[src/rtl/b2b_evt_read_sequencer_if.sv]
// Handshake/bus bundle between the b2b FIFO-selection stage, the cluster FIFOs,
// the event read sequencer and the downstream valid/ready link.
interface b2b_evt_read_sequencer_if #(
   parameter int TOTAL_CLUSTERS = 4,
   parameter int DATA_W         = 64,
   parameter int IDX_W          = $clog2(TOTAL_CLUSTERS) + 1
);
   logic [IDX_W-1:0]                       fifo_idx;
   logic [TOTAL_CLUSTERS-1:0]              fifo_wr_eoe;
   logic [TOTAL_CLUSTERS-1:0]              fifo_empty;
   logic [TOTAL_CLUSTERS-1:0][DATA_W-1:0]  fifo_dout;
   logic [TOTAL_CLUSTERS-1:0]              fifo_eoe;
   logic [TOTAL_CLUSTERS-1:0]              fifo_rd_en;
   logic [TOTAL_CLUSTERS-1:0]              evt_available;
   logic [DATA_W-1:0]                      out_data;
   logic                                   out_last;
   logic                                   out_valid;
   logic                                   out_ready;
   logic                                   busy;
   logic [IDX_W-1:0]                       cur_idx;
   logic                                   err_long_evt;

   modport master (
      output fifo_idx, fifo_wr_eoe, fifo_empty, fifo_dout, fifo_eoe, out_ready,
      input  fifo_rd_en, evt_available, out_data, out_last, out_valid, busy,
             cur_idx, err_long_evt
   );

   modport slave (
      input  fifo_idx, fifo_wr_eoe, fifo_empty, fifo_dout, fifo_eoe, out_ready,
      output fifo_rd_en, evt_available, out_data, out_last, out_valid, busy,
             cur_idx, err_long_evt
   );
endinterface

[src/rtl/b2b_evt_read_sequencer.sv]
// Pops one complete event from the selected FWFT cluster FIFO onto a valid/ready
// link, tracks complete events per FIFO, and waits a fixed gap before re-arbitrating.
module b2b_evt_read_sequencer #(
   parameter int TOTAL_CLUSTERS = 4,
   parameter int DATA_W         = 64,
   parameter int IDX_W          = $clog2(TOTAL_CLUSTERS) + 1,
   parameter int EVT_CNT_W      = 8,
   parameter int ARB_GAP        = 2,
   parameter int MAX_EVT_WORDS  = 1024
) (
   input logic                   clk,
   input logic                   rst,
   b2b_evt_read_sequencer_if.slave bus
);

   localparam int WC_W  = $clog2(MAX_EVT_WORDS + 1);
   localparam int GAP_W = 4;
   localparam logic [IDX_W-1:0]     IDX_NONE = IDX_W'(TOTAL_CLUSTERS);
   localparam logic [EVT_CNT_W-1:0] CNT_MAX  = {EVT_CNT_W{1'b1}};
   localparam logic [WC_W-1:0]      WC_SAT   = {WC_W{1'b1}};
   localparam logic [WC_W-1:0]      WC_LAST  = WC_W'(MAX_EVT_WORDS - 1);
   localparam logic [GAP_W-1:0]     GAP_LOAD = GAP_W'(ARB_GAP - 1);

   typedef enum logic [1:0] {
      IDLE   = 2'd0,
      STREAM = 2'd1,
      GAP    = 2'd2
   } state_t;

   state_t                    state_r;
   logic [IDX_W-1:0]          cur_idx_r;
   logic                      busy_r;
   logic [DATA_W-1:0]         out_data_r;
   logic                      out_last_r;
   logic                      out_valid_r;
   logic                      err_long_evt_r;
   logic [WC_W-1:0]           wc_r;
   logic [GAP_W-1:0]          gap_r;
   logic [EVT_CNT_W-1:0]      evt_cnt_r [TOTAL_CLUSTERS];

   logic [TOTAL_CLUSTERS-1:0] evt_available_s;
   logic [TOTAL_CLUSTERS-1:0] rd_en_s;
   logic                      sel_ok_s;
   logic                      cur_empty_s;
   logic [DATA_W-1:0]         cur_dout_s;
   logic                      cur_eoe_s;
   logic                      pop_s;

   // Head-word mux for the latched FIFO, selection qualification and pop strobe
   always_comb begin
      sel_ok_s    = 1'b0;
      cur_empty_s = 1'b1;
      cur_dout_s  = '0;
      cur_eoe_s   = 1'b0;
      rd_en_s     = '0;
      for (int i = 0; i < TOTAL_CLUSTERS; i++) begin
         evt_available_s[i] = (evt_cnt_r[i] != '0);
         sel_ok_s    = sel_ok_s | ((bus.fifo_idx == IDX_W'(i)) & evt_available_s[i]);
         cur_empty_s = cur_empty_s & ((cur_idx_r != IDX_W'(i)) | bus.fifo_empty[i]);
         cur_dout_s  = cur_dout_s | ({DATA_W{cur_idx_r == IDX_W'(i)}} & bus.fifo_dout[i]);
         cur_eoe_s   = cur_eoe_s | ((cur_idx_r == IDX_W'(i)) & bus.fifo_eoe[i]);
      end
      pop_s = (state_r == STREAM) && !cur_empty_s && (!out_valid_r || bus.out_ready);
      for (int i = 0; i < TOTAL_CLUSTERS; i++) begin
         rd_en_s[i] = pop_s && (cur_idx_r == IDX_W'(i));
      end
   end

   // Per-FIFO complete-event counters: written eoe increments, popped eoe decrements
   always_ff @(posedge clk or posedge rst) begin
      if (rst) begin
         for (int i = 0; i < TOTAL_CLUSTERS; i++) begin
            evt_cnt_r[i] <= '0;
         end
      end else begin
         for (int i = 0; i < TOTAL_CLUSTERS; i++) begin
            if (bus.fifo_wr_eoe[i] && !(rd_en_s[i] && bus.fifo_eoe[i])) begin
               if (evt_cnt_r[i] != CNT_MAX) begin
                  evt_cnt_r[i] <= evt_cnt_r[i] + EVT_CNT_W'(1);
               end else begin
                  evt_cnt_r[i] <= evt_cnt_r[i];
               end
            end else if (!bus.fifo_wr_eoe[i] && rd_en_s[i] && bus.fifo_eoe[i]) begin
               if (evt_cnt_r[i] != '0) begin
                  evt_cnt_r[i] <= evt_cnt_r[i] - EVT_CNT_W'(1);
               end else begin
                  evt_cnt_r[i] <= evt_cnt_r[i];
               end
            end else begin
               evt_cnt_r[i] <= evt_cnt_r[i];
            end
         end
      end
   end

   // Sequencer FSM with its registered output stage
   always_ff @(posedge clk or posedge rst) begin
      if (rst) begin
         state_r        <= IDLE;
         cur_idx_r      <= IDX_NONE;
         busy_r         <= 1'b0;
         out_data_r     <= '0;
         out_last_r     <= 1'b0;
         out_valid_r    <= 1'b0;
         err_long_evt_r <= 1'b0;
         wc_r           <= '0;
         gap_r          <= '0;
      end else begin
         // The output register drains in every state, so a stalled last word survives GAP
         if (pop_s) begin
            out_data_r  <= cur_dout_s;
            out_last_r  <= cur_eoe_s;
            out_valid_r <= 1'b1;
         end else if (bus.out_ready) begin
            out_last_r  <= 1'b0;
            out_valid_r <= 1'b0;
         end else begin
            out_valid_r <= out_valid_r;
         end

         case (state_r)
            IDLE: begin
               if (sel_ok_s) begin
                  state_r   <= STREAM;
                  cur_idx_r <= bus.fifo_idx;
                  busy_r    <= 1'b1;
                  wc_r      <= '0;
               end else begin
                  state_r <= IDLE;
               end
            end
            STREAM: begin
               if (pop_s) begin
                  if (wc_r != WC_SAT) begin
                     wc_r <= wc_r + WC_W'(1);
                  end else begin
                     wc_r <= wc_r;
                  end
                  if (cur_eoe_s) begin
                     state_r <= GAP;
                     gap_r   <= GAP_LOAD;
                  end else if (wc_r == WC_LAST) begin
                     err_long_evt_r <= 1'b1;
                  end else begin
                     state_r <= STREAM;
                  end
               end else begin
                  state_r <= STREAM;
               end
            end
            GAP: begin
               if (gap_r == '0) begin
                  state_r   <= IDLE;
                  cur_idx_r <= IDX_NONE;
                  busy_r    <= 1'b0;
               end else begin
                  gap_r <= gap_r - GAP_W'(1);
               end
            end
            default: begin
               state_r   <= IDLE;
               cur_idx_r <= IDX_NONE;
               busy_r    <= 1'b0;
            end
         endcase
      end
   end

   assign bus.fifo_rd_en    = rd_en_s;
   assign bus.evt_available = evt_available_s;
   assign bus.out_data      = out_data_r;
   assign bus.out_last      = out_last_r;
   assign bus.out_valid     = out_valid_r;
   assign bus.busy          = busy_r;
   assign bus.cur_idx       = cur_idx_r;
   assign bus.err_long_evt  = err_long_evt_r;

endmodule

[src/flat_wrapper.sv]
// flat-port wrapper written by rule: the top's interface ports become plain ports
module b2b_evt_read_sequencer_flat 
#(
   parameter int TOTAL_CLUSTERS = 4,
   parameter int DATA_W         = 64,
   parameter int IDX_W          = $clog2(TOTAL_CLUSTERS) + 1,
   parameter int EVT_CNT_W      = 8,
   parameter int ARB_GAP        = 2,
   parameter int MAX_EVT_WORDS  = 1024
)
  (clk, rst, bus_fifo_idx, bus_fifo_wr_eoe, bus_fifo_empty, bus_fifo_dout, bus_fifo_eoe, bus_out_ready, bus_fifo_rd_en, bus_evt_available, bus_out_data, bus_out_last, bus_out_valid, bus_busy, bus_cur_idx, bus_err_long_evt);
  b2b_evt_read_sequencer_if #(.TOTAL_CLUSTERS(TOTAL_CLUSTERS), .DATA_W(DATA_W), .IDX_W(IDX_W)) bus_i ();
  input logic clk;
  input logic rst;
  input wire logic [$bits(bus_i.fifo_idx)-1:0] bus_fifo_idx;
  input wire logic [$bits(bus_i.fifo_wr_eoe)-1:0] bus_fifo_wr_eoe;
  input wire logic [$bits(bus_i.fifo_empty)-1:0] bus_fifo_empty;
  input wire logic [$bits(bus_i.fifo_dout)-1:0] bus_fifo_dout;
  input wire logic [$bits(bus_i.fifo_eoe)-1:0] bus_fifo_eoe;
  input wire logic [$bits(bus_i.out_ready)-1:0] bus_out_ready;
  output wire logic [$bits(bus_i.fifo_rd_en)-1:0] bus_fifo_rd_en;
  output wire logic [$bits(bus_i.evt_available)-1:0] bus_evt_available;
  output wire logic [$bits(bus_i.out_data)-1:0] bus_out_data;
  output wire logic [$bits(bus_i.out_last)-1:0] bus_out_last;
  output wire logic [$bits(bus_i.out_valid)-1:0] bus_out_valid;
  output wire logic [$bits(bus_i.busy)-1:0] bus_busy;
  output wire logic [$bits(bus_i.cur_idx)-1:0] bus_cur_idx;
  output wire logic [$bits(bus_i.err_long_evt)-1:0] bus_err_long_evt;
  assign bus_i.fifo_idx = bus_fifo_idx;
  assign bus_i.fifo_wr_eoe = bus_fifo_wr_eoe;
  assign bus_i.fifo_empty = bus_fifo_empty;
  assign bus_i.fifo_dout = bus_fifo_dout;
  assign bus_i.fifo_eoe = bus_fifo_eoe;
  assign bus_i.out_ready = bus_out_ready;
  assign bus_fifo_rd_en = bus_i.fifo_rd_en;
  assign bus_evt_available = bus_i.evt_available;
  assign bus_out_data = bus_i.out_data;
  assign bus_out_last = bus_i.out_last;
  assign bus_out_valid = bus_i.out_valid;
  assign bus_busy = bus_i.busy;
  assign bus_cur_idx = bus_i.cur_idx;
  assign bus_err_long_evt = bus_i.err_long_evt;
  b2b_evt_read_sequencer #(.TOTAL_CLUSTERS(TOTAL_CLUSTERS), .DATA_W(DATA_W), .IDX_W(IDX_W), .EVT_CNT_W(EVT_CNT_W), .ARB_GAP(ARB_GAP), .MAX_EVT_WORDS(MAX_EVT_WORDS)) u_core (.clk(clk), .rst(rst), .bus(bus_i));
endmodule
[config.mk]
export PLATFORM = asap7
export DESIGN_NAME = b2b_evt_read_sequencer_flat
export DESIGN_NICKNAME = d
export VERILOG_FILES = /design/src/rtl/b2b_evt_read_sequencer_if.sv /design/src/rtl/b2b_evt_read_sequencer.sv /design/src/flat_wrapper.sv
export SDC_FILE = /design/constraint.sdc
export NUM_CORES = 1
export LEC_CHECK = 0
export BUFFER_PORTS_ARGS = -buffer_cell BUFx2_ASAP7_75t_R
export CAP_MARGIN = 20
export CORE_ASPECT_RATIO = 1.2
export CORE_MARGIN = 1
export CORE_UTILIZATION = 44
export CORNER = WC
export DETAILED_ROUTE_END_ITERATION = 6
export PLACE_DENSITY = 0.85
export SYNTH_ARGS = -nofsm -noshare
export SYNTH_HDL_FRONTEND = slang
export SYNTH_SLANG_ARGS = --single-unit
[constraint.sdc]
# times in ps, capacitances in fF
create_clock -name clk -period 849 [get_ports clk]
set_input_delay 0 -clock clk [delete_from_list [all_inputs] [get_ports clk]]
set_output_delay 0 -clock clk [all_outputs]
set_load 1 [all_outputs]
== Word-level counts from Yosys, hierarchy flattened ==
Index checks and enable logic that the tools add are counted.
Operators by class
  add/sub/neg operators: 10
  eq/ne operators: 28
  muxes and demuxes: 39
  bitwise gates (word level): 30
  reductions and logical operators: 62
Operators with widths (number)
  bitwise AND 64 bit: 4
  OR 64 bit: 3
  two-way mux 8 bit: 16
  two-way mux 11 bit: 3
  adder 8 x 1 -> 8 bit (second input constant): 4
  != test 8 bit (second input constant): 4
  nonzero test 8 bit: 4
  subtractor 8 x 1 -> 8 bit (second input constant): 4
  logical AND 1 bit: 22
  one-hot mux 11 bit (2 select lines): 1
  nonzero test 2 bit: 11
  AND reduction 3 bit: 5
  equality test 3 x 2 -> 1 bit (second input constant): 4
  two-way mux 4 bit: 3
  != test 2 bit (second input constant): 6
  AND reduction 4 bit: 3
  adder 11 x 1 -> 11 bit (second input constant): 1
  bitwise AND 1 bit: 11
  equality test 11 x 10 -> 1 bit (second input constant): 1
  != test 11 bit (second input constant): 1
  zero test 1 bit: 10
  OR 1 bit: 10
  one-hot mux 3 bit (3 select lines): 1
  two-way mux 2 bit: 4
  20 further kinds: 33
Storage, ports and cells
  flip-flop bits (word level): 120
  bits of input ports: 274
  output and inout port bits: 79
  logic and storage cells: 182

== Longest topological paths before layout ==
Gate-level depths: netlist (run 1).
  word-level depth: 14
  gate-level depth with buffers: 14

== Worst setup path before layout (run 1) ==
OpenSTA, ideal clock, no wires.
  path type: register to register
  start point: reg u_core.cur_idx_r[0] (netlist: u_core.bus.cur_idx[0])
  end point: reg u_core.evt_cnt_r[22] in the netlist's numbering
  arrival time: 588.6 ps
  data required time: 814.6 ps
  path slack: 226.1 ps
  cell stages (with the launch flop): 15
  path buffers: 4
  clock period less this slack: 622.9 ps
  cell sequence: DFFASRHQNx1 BUFx6f INVx3 BUFx4f NAND2x1 AO32x1 BUFx3 AOI21x1 INVx1 BUFx4f FAx1 AND3x1 AND4x1 OA21x2 XNOR2x2
On the way
  longest elaborated chain between the ends: 14
Ends and longest elaborated chain
  from (decl): line b2b_evt_read_sequencer.sv:31  | logic [IDX_W-1:0] cur_idx_r;
  from (signal assigned): line b2b_evt_read_sequencer.sv:125  | cur_idx_r <= bus.fifo_idx;
  != test 3 x 1 -> 1 bit / nonzero test 3 bit (equally long branches): line b2b_evt_read_sequencer.sv:59  | cur_empty_s = cur_empty_s & ((cur_idx_r != IDX_W'(i)) | bus.fifo_empty[i]);
  OR 1 bit: line b2b_evt_read_sequencer.sv:59
  bitwise AND 1 bit (3 in a row): line b2b_evt_read_sequencer.sv:59
  zero test 1 bit: line b2b_evt_read_sequencer.sv:63  | pop_s = (state_r == STREAM) && !cur_empty_s && (!out_valid_r || bus.out_ready);
  logical AND 1 bit (2 in a row): line b2b_evt_read_sequencer.sv:63
  logical AND 1 bit *: line b2b_evt_read_sequencer.sv:65  | rd_en_s[i] = pop_s && (cur_idx_r == IDX_W'(i));
  logical AND 1 bit: line b2b_evt_read_sequencer.sv:77  | if (bus.fifo_wr_eoe[i] && !(rd_en_s[i] && bus.fifo_eoe[i])) begin
  zero test 1 bit: line b2b_evt_read_sequencer.sv:77
  logical AND 1 bit: line b2b_evt_read_sequencer.sv:77
  != test 2 bit (no source line) / nonzero test 2 bit (equally long branches)
  AND reduction 3 bit (no source line)
  to (signal, indexed assignment): line b2b_evt_read_sequencer.sv:79  | evt_cnt_r[i] <= evt_cnt_r[i] + EVT_CNT_W'(1);
  to (signal, indexed assignment): line b2b_evt_read_sequencer.sv:81  | evt_cnt_r[i] <= evt_cnt_r[i];
  to (signal, indexed assignment): line b2b_evt_read_sequencer.sv:85  | evt_cnt_r[i] <= evt_cnt_r[i] - EVT_CNT_W'(1);
  to (decl): line b2b_evt_read_sequencer.sv:39  | logic [EVT_CNT_W-1:0] evt_cnt_r [TOTAL_CLUSTERS];
Mark *: on every way between the ends. The rest lies on a longest branch, timed or not.
A chain may end at the register's enable or synchronous reset.

== Final worst setup path (run 1) ==
  start point: reg u_core.cur_idx_r[2] (netlist: u_core.bus.cur_idx[2])
  end point: reg u_core.evt_cnt_r[20] in the netlist's numbering
Same word-level chain as after synthesis.

==> results of run 1 <==
cells in the mapped netlist (all sizes together), types with 6 or more instances:
cell	instances	area, sq um
AND2	23	2.01
NAND2	15	1.31
AO32	47	5.48
AO22	86	11.3
OR2	8	0.787
AND3	22	1.94
NOR2	22	1.98
DFFASRHQN	120	45.5
OR4	9	0.933
AOI21	7	0.816
INV	107	4.74
OAI21	6	0.700
AND5	12	1.75
AO21	26	2.35
OR3	81	7.09
XNOR2	32	5.26
OA21	94	9.59
BUF	62	5.09
AND4	15	1.55
stage by stage:
step	std cells	instance area [sq um]	power, uW	setup slack, ps	hold slack (ps)
floorplan	930	118	651	119	-7.48
global placement	1359	143	744	153	26.0
detailed placement	1359	143	749	140	26.3
CTS	1672	169	995	138	-24.8
global route	1708	171	1060	109	-2.76
finish	1708	171	1030	125	5.33
worst register-to-register path: cells and delay by family, from the launching register on:
kind / cells / stage delay [ps]
AOI/OAI and AO/OA: 2 / 58
xor gates and xnor gates: 1 / 42
adders and majority gates: 1 / 85
buffers and inverters: 1 / 85
DFF: 1 / 133
and+or+nand+nor: 5 / 287
power breakdown:
| group | internal [uW] | leakage [uW] | switching [uW] |
|---|---|---|---|
| logic | 338 | 1.42 | 272 |
| clock network | 78.1 | 0.0962 | 58.8 |
| registers | 230 | 0.297 | 49.4 |
| total | 646 | 1.81 | 380 |
registers in the layout, summed over array words and instances, names as in the netlist:
name                     flops
u_core.gap_r                 4
u_core.wc_r                 11
u_core.bus.err_long_evt      1
u_core.state_r               2
u_core.bus.cur_idx           3
u_core.bus.out_data         64
u_core.bus.out_last          1
u_core.evt_cnt_r            32
u_core.bus.out_valid         1
u_core.bus.busy              1
layout make-up:
cell class / instances / area [sq um] / area share
tap: 128 / 3.73 / 0.0218
multi-input combinational: 521 / 57.3 / 0.335
timing repair buffer: 680 / 49.8 / 0.291
clock inverter: 13 / 1.17 / 0.00681
clock buffer: 19 / 3.75 / 0.0219
sequential: 120 / 45.5 / 0.266
inverter: 107 / 4.78 / 0.0279
tie: 120 / 5.25 / 0.0307
worst max-delay path by stage:
stage | end | depth (start not counted)
after CTS | u_core.evt_cnt_r[4] | 9
after floorplan | u_core.bus.cur_idx[2] | 1
after detailed placement | u_core.evt_cnt_r[4] | 9
after global routing | u_core.evt_cnt_r[6] | 9
final | u_core.evt_cnt_r[20] | 10
after global placement | u_core.evt_cnt_r[4] | 9
logic make-up (layout without fill, tap and decap cells):
group,after synthesis,count (layout),share of synthesized area
buf+inv,169,819,0.0872
simple gates,214,214,0.180
compound gates,271,271,0.274
flops,120,120,0.404
xor+xnor,32,32,0.0467
other cells,1,120,0.000388
fa+ha+maj,4,4,0.00725
per-layer routing:
metal,part of all wire,global-route usage,up-vias
M5,0.053,0.0447,0
M2,0.28,0.293,6401
M4,0.18,0.0567,223
M6,0,0,0
M7,0,0,-
M1,-,-,4304
M3,0.49,0.291,1515
==> flow_summary.toml, run 1 <==
[final_layout]
finish.utilization = 0.680
layout_commonest_cell = "BUFx2"
nFillCells = 1040
final_cell_mix = "BUFx2, DFFASRHQNx1, TIEHIx1"
nNetsFinal = 1845
syn_to_final_growth_pct = 52.0
drive_gt1_frac = 0.556
diodes = 0

[synth]
syn_area_per_cell_sq_um = 0.139
ys_seq_area_frac = 0.404
synthArstFlopShare = 1.00
syn_area_sq_um = 113
synth_flop_cell = "DFFASRHQNx1"
netlist_instances = 811
yosys_register_bits = 120
ys_warn_count = 1
synth.distinct_cells = 40

[timing]
grt_setup_unrepaired = "false"
slew_viol_final = 0
period_share = 0.853
fin_skew_ps = 8.67
maxSlewHeadroom = 0.111
fin_setup_tns_ps = 0
max_freq_mhz = 1380
period_needed_ps = 724
hold_viol = 0
worstMarginPinSlew_ps = 284
setup_violations = 0

[route]
vias_per_cell = 7.29
wl_m4_um = 729
routed_wirelength_mm = 4.04
ant_nets = 0
drtIter0Drc = 286
vias = 12443
wl_m2_mm = 1.13
first_pass_iters = 4
wire_per_inst_um = 2.37
drc = 0
dr_wl_m3_mm = 1.98

[floorplan]
die_h_um = 19.5
core_sq_um = 252
start_util = 0.447
rows = 64
pin_count = 353
dieArea_sq_um = 324
die_width_um = 16.6

[critical_path]
path_cells = "AND2x2, AND2x2, AND3x1, AOI21x1, INVx1, FAx1, AND3x1, AND2x2, OA21x2, XNOR2x2"
crit_start = "u_core.bus.cur_idx[2]"
reg2reg_to = "u_core.evt_cnt_r[20]"
ff2ff_path_depth = 10
cp.arrival_ps = 812
crit_path_end_kind = "flop"
crit_buf_inv = 1
path_class = "reg2reg"
crit_required_ps = 937
critPathLaunchType = "flop"
cpMaxStageDelayCell = "DFFASRHQNx1"
cp_common_cell = "AND2x2"
critPathMaxFanout = 28
reg2reg_setup_slack_ps = 125
critPathMaxStageDelay_ps = 133
crit_family = "simple AND/OR/NAND/NOR gates"
timing.rr.start = "u_core.bus.cur_idx[2]"

[global_routing]
grt_max_degree = 71
track_usage = 0.140
grt_overflow_total = 0
grt_pass1_wl_mm = 5.81
grt_pass1_vias = 10916

[clock_network]
postCtsSetupBuffers = 0
ctsHtreeMaxLevel = 4
cts_sinks = 120
cts_buffers = 17
cts_tree = "done"
cts.path.max_buffers = 2
clk_latency_ps = 123
clkTransAtPathRegs_ps = 24
holdBufCountCts = 281
cts-root-buf = "BUFx4"

[placement]
hpwl_mm = 2.50
place_congestion = 0.583
numPortBuffers = 352

[run]
maxCapViolCount = 0

[power]
peakVddDrop_mv = 2.35
p_leak_uw = 1.81
p_per_area_nw_per_um2 = 6000

[run_status]
status = "completed"

[hold_path]
hp-class = "in2async"
Note: power is estimated with default switching activity, not from simulation.
==> run 2, diff against run 1 <==
--- a/config.mk
+++ b/config.mk
@@ -8,11 +8,11 @@
 export BUFFER_PORTS_ARGS = -buffer_cell BUFx2_ASAP7_75t_R
 export CAP_MARGIN = 20
 export CORE_ASPECT_RATIO = 1.2
-export CORE_MARGIN = 1
-export CORE_UTILIZATION = 44
+export CORE_UTILIZATION = 45
 export CORNER = WC
 export DETAILED_ROUTE_END_ITERATION = 6
-export PLACE_DENSITY = 0.85
+export PLACE_DENSITY = 0.86
+export SKIP_CTS_REPAIR_TIMING = 1
 export SYNTH_ARGS = -nofsm -noshare
 export SYNTH_HDL_FRONTEND = slang
 export SYNTH_SLANG_ARGS = --single-unit
==> run 2 against run 1 <==
Largest cell class unchanged. Clock-buffer cell count rose by 1. Worst setup slack got worse by 68 ps. Global-route usage fell by 1.8 points. Sequential power barely moved. The run now ends with hold timing unresolved. Clock skew fell by 0.63 ps. Largest power group unchanged.
==> flow_summary.toml, run 2 (synthesis results as in run 1) <==
[timing]
worstMarginPinSlew_ps = 306
setup_violations = 0
hold_viol = 22
period_needed_ps = 792
grt_setup_unrepaired = "false"
max_freq_mhz = 1260
maxSlewHeadroom = 0.0443
fin_setup_tns_ps = 0
worst_hold_slack_ps = -21.8
fin_skew_ps = 8.05
period_share = 0.933
slew_viol_final = 0

[floorplan]
rows = 63
start_util = 0.461
pin_count = 353
die_width_um = 16.4
core_sq_um = 244
dieArea_sq_um = 318
die_h_um = 19.3

[final_layout]
nFillCells = 1008
layout_commonest_cell = "BUFx2"
drive_gt1_frac = 0.546
largest_reg_flops = 64
multi_input_area_sq_um = 57.3
nNetsFinal = 1810
final_cell_mix = "BUFx2, DFFASRHQNx1, TIEHIx1"
diodes = 0
fin_area_sq_um = 169
syn_to_final_growth_pct = 49.8
regArea_sq_um = 45.5

[critical_path]
cpMaxStageDelayCell = "DFFASRHQNx1"
path_cells = "BUFx2, AND3x1, AND3x1, AO21x1, FAx1, OR3x1, OR3x1, NOR2x1, OA21x2, XNOR2x2"
crit_required_ps = 938
path_class = "reg2reg"
cp.arrival_ps = 881
critPathLaunchType = "flop"
critPathMaxFanout = 23
crit_path_end_kind = "flop"
crit_buf_inv = 1
crit_family = "simple AND/OR/NAND/NOR gates"
critPathMaxStageDelay_ps = 115

[route]
wire_per_inst_um = 2.34
vias_per_cell = 7.20
drc = 0
drtIter0Drc = 217
routed_wirelength_mm = 3.90
ant_nets = 0
first_pass_iters = 4
vias = 12024

[placement]
hpwl_mm = 2.50
place_area_sq_um = 143
numPortBuffers = 352
place_congestion = 0.582

[power]
power_frac_comb = 0.589
p_switching_uw = 376
p_per_area_nw_per_um2 = 6050
switching_share = 0.368
clock_power_share = 0.138
power_frac_seq = 0.273
internal_power_uw = 644
p_leak_uw = 1.77
peakVddDrop_mv = 2.80

[clock_network]
cts_sinks = 120
cts-root-buf = "BUFx4"
clk_latency_ps = 123
ctsHtreeMaxLevel = 4
cts.path.max_buffers = 2
clkTransAtPathRegs_ps = 23
cts_tree = "done"
cts_buffers = 17

[global_routing]
grt_max_degree = 67
grt_pass1_wl_mm = 4.91
track_usage = 0.122
grt_overflow_total = 0
grt_pass1_vias = 9398

[run_status]
status = "complete, but fails checks"
violations = "hold timing"

[hold_path]
hp-class = "in2reg"

[run]
maxCapViolCount = 0
## run 2: path summary, 6_finish.rpt
kind / from / to / slack (ps) / cells after the start
worst max-delay path: u_core.bus.cur_idx[0] / u_core.evt_cnt_r[30] / 57 / 10
min in group asynchronous: rst / u_core.evt_cnt_r[1] / 30 / 7
worst max register to register: u_core.bus.cur_idx[0] / u_core.evt_cnt_r[30] / 57 / 10
worst min register to register: u_core.evt_cnt_r[13] / u_core.evt_cnt_r[13] / 92 / 1
worst min-delay path: bus_fifo_wr_eoe[2] / u_core.evt_cnt_r[9] / -22 / 4
max in group asynchronous: rst / u_core.bus.cur_idx[2] / 701 / 7
## run 2: power groups by stage
stage	clock (uW)	combinational, uW	sequential [uW]
6_report	141	601	279
5_1_grt	147	622	283
4_1_cts	142	473	278
3_5_place_dp	0	470	280
3_3_place_gp	0	466	278
2_1_floorplan	0	382	269
## run 2: cell type report
class,instances,share of cell area
Clock buffer,20,0.0232
Clock inverter,12,0.00665
Inverter,107,0.0283
Multi-Input combinational cell,521,0.339
Sequential cell,120,0.270
Tap cell,126,0.0218
Tie cell,120,0.0311
Timing Repair Buffer,645,0.280
## run 2: stage by stage
| stage | setup WS (ps) | power (uW) | instances | utilization |
|---|---|---|---|---|
| floorplan | 119 | 651 | 930 | - |
| global placement | 88.4 | 744 | 1357 | 0.586 |
| detailed placement | 76.6 | 750 | 1357 | 0.586 |
| CTS | 73.4 | 892 | 1389 | 0.606 |
| global route | 41.1 | 1050 | 1671 | 0.691 |
| finish | 56.9 | 1020 | 1671 | 0.691 |
## run 2: worst min-delay path, cell delays in order
cell and delay [ps]:
BUFx2 24, AO21x1 25, OAI22x1 29, OA21x2 45
## run 2: per-layer routing
metal | wire, um | vias to the layer above | part of all wire | track usage
M3 | 1870 | 1392 | 0.48 | 0.239
M7 | 0 | - | 0 | 0
M5 | 229 | 7 | 0.059 | 0.0407
M2 | 1100 | 6166 | 0.28 | 0.272
M6 | 6 | 0 | 0.0015 | 0
M1 | - | 4234 | - | -
M4 | 706 | 225 | 0.18 | 0.0490
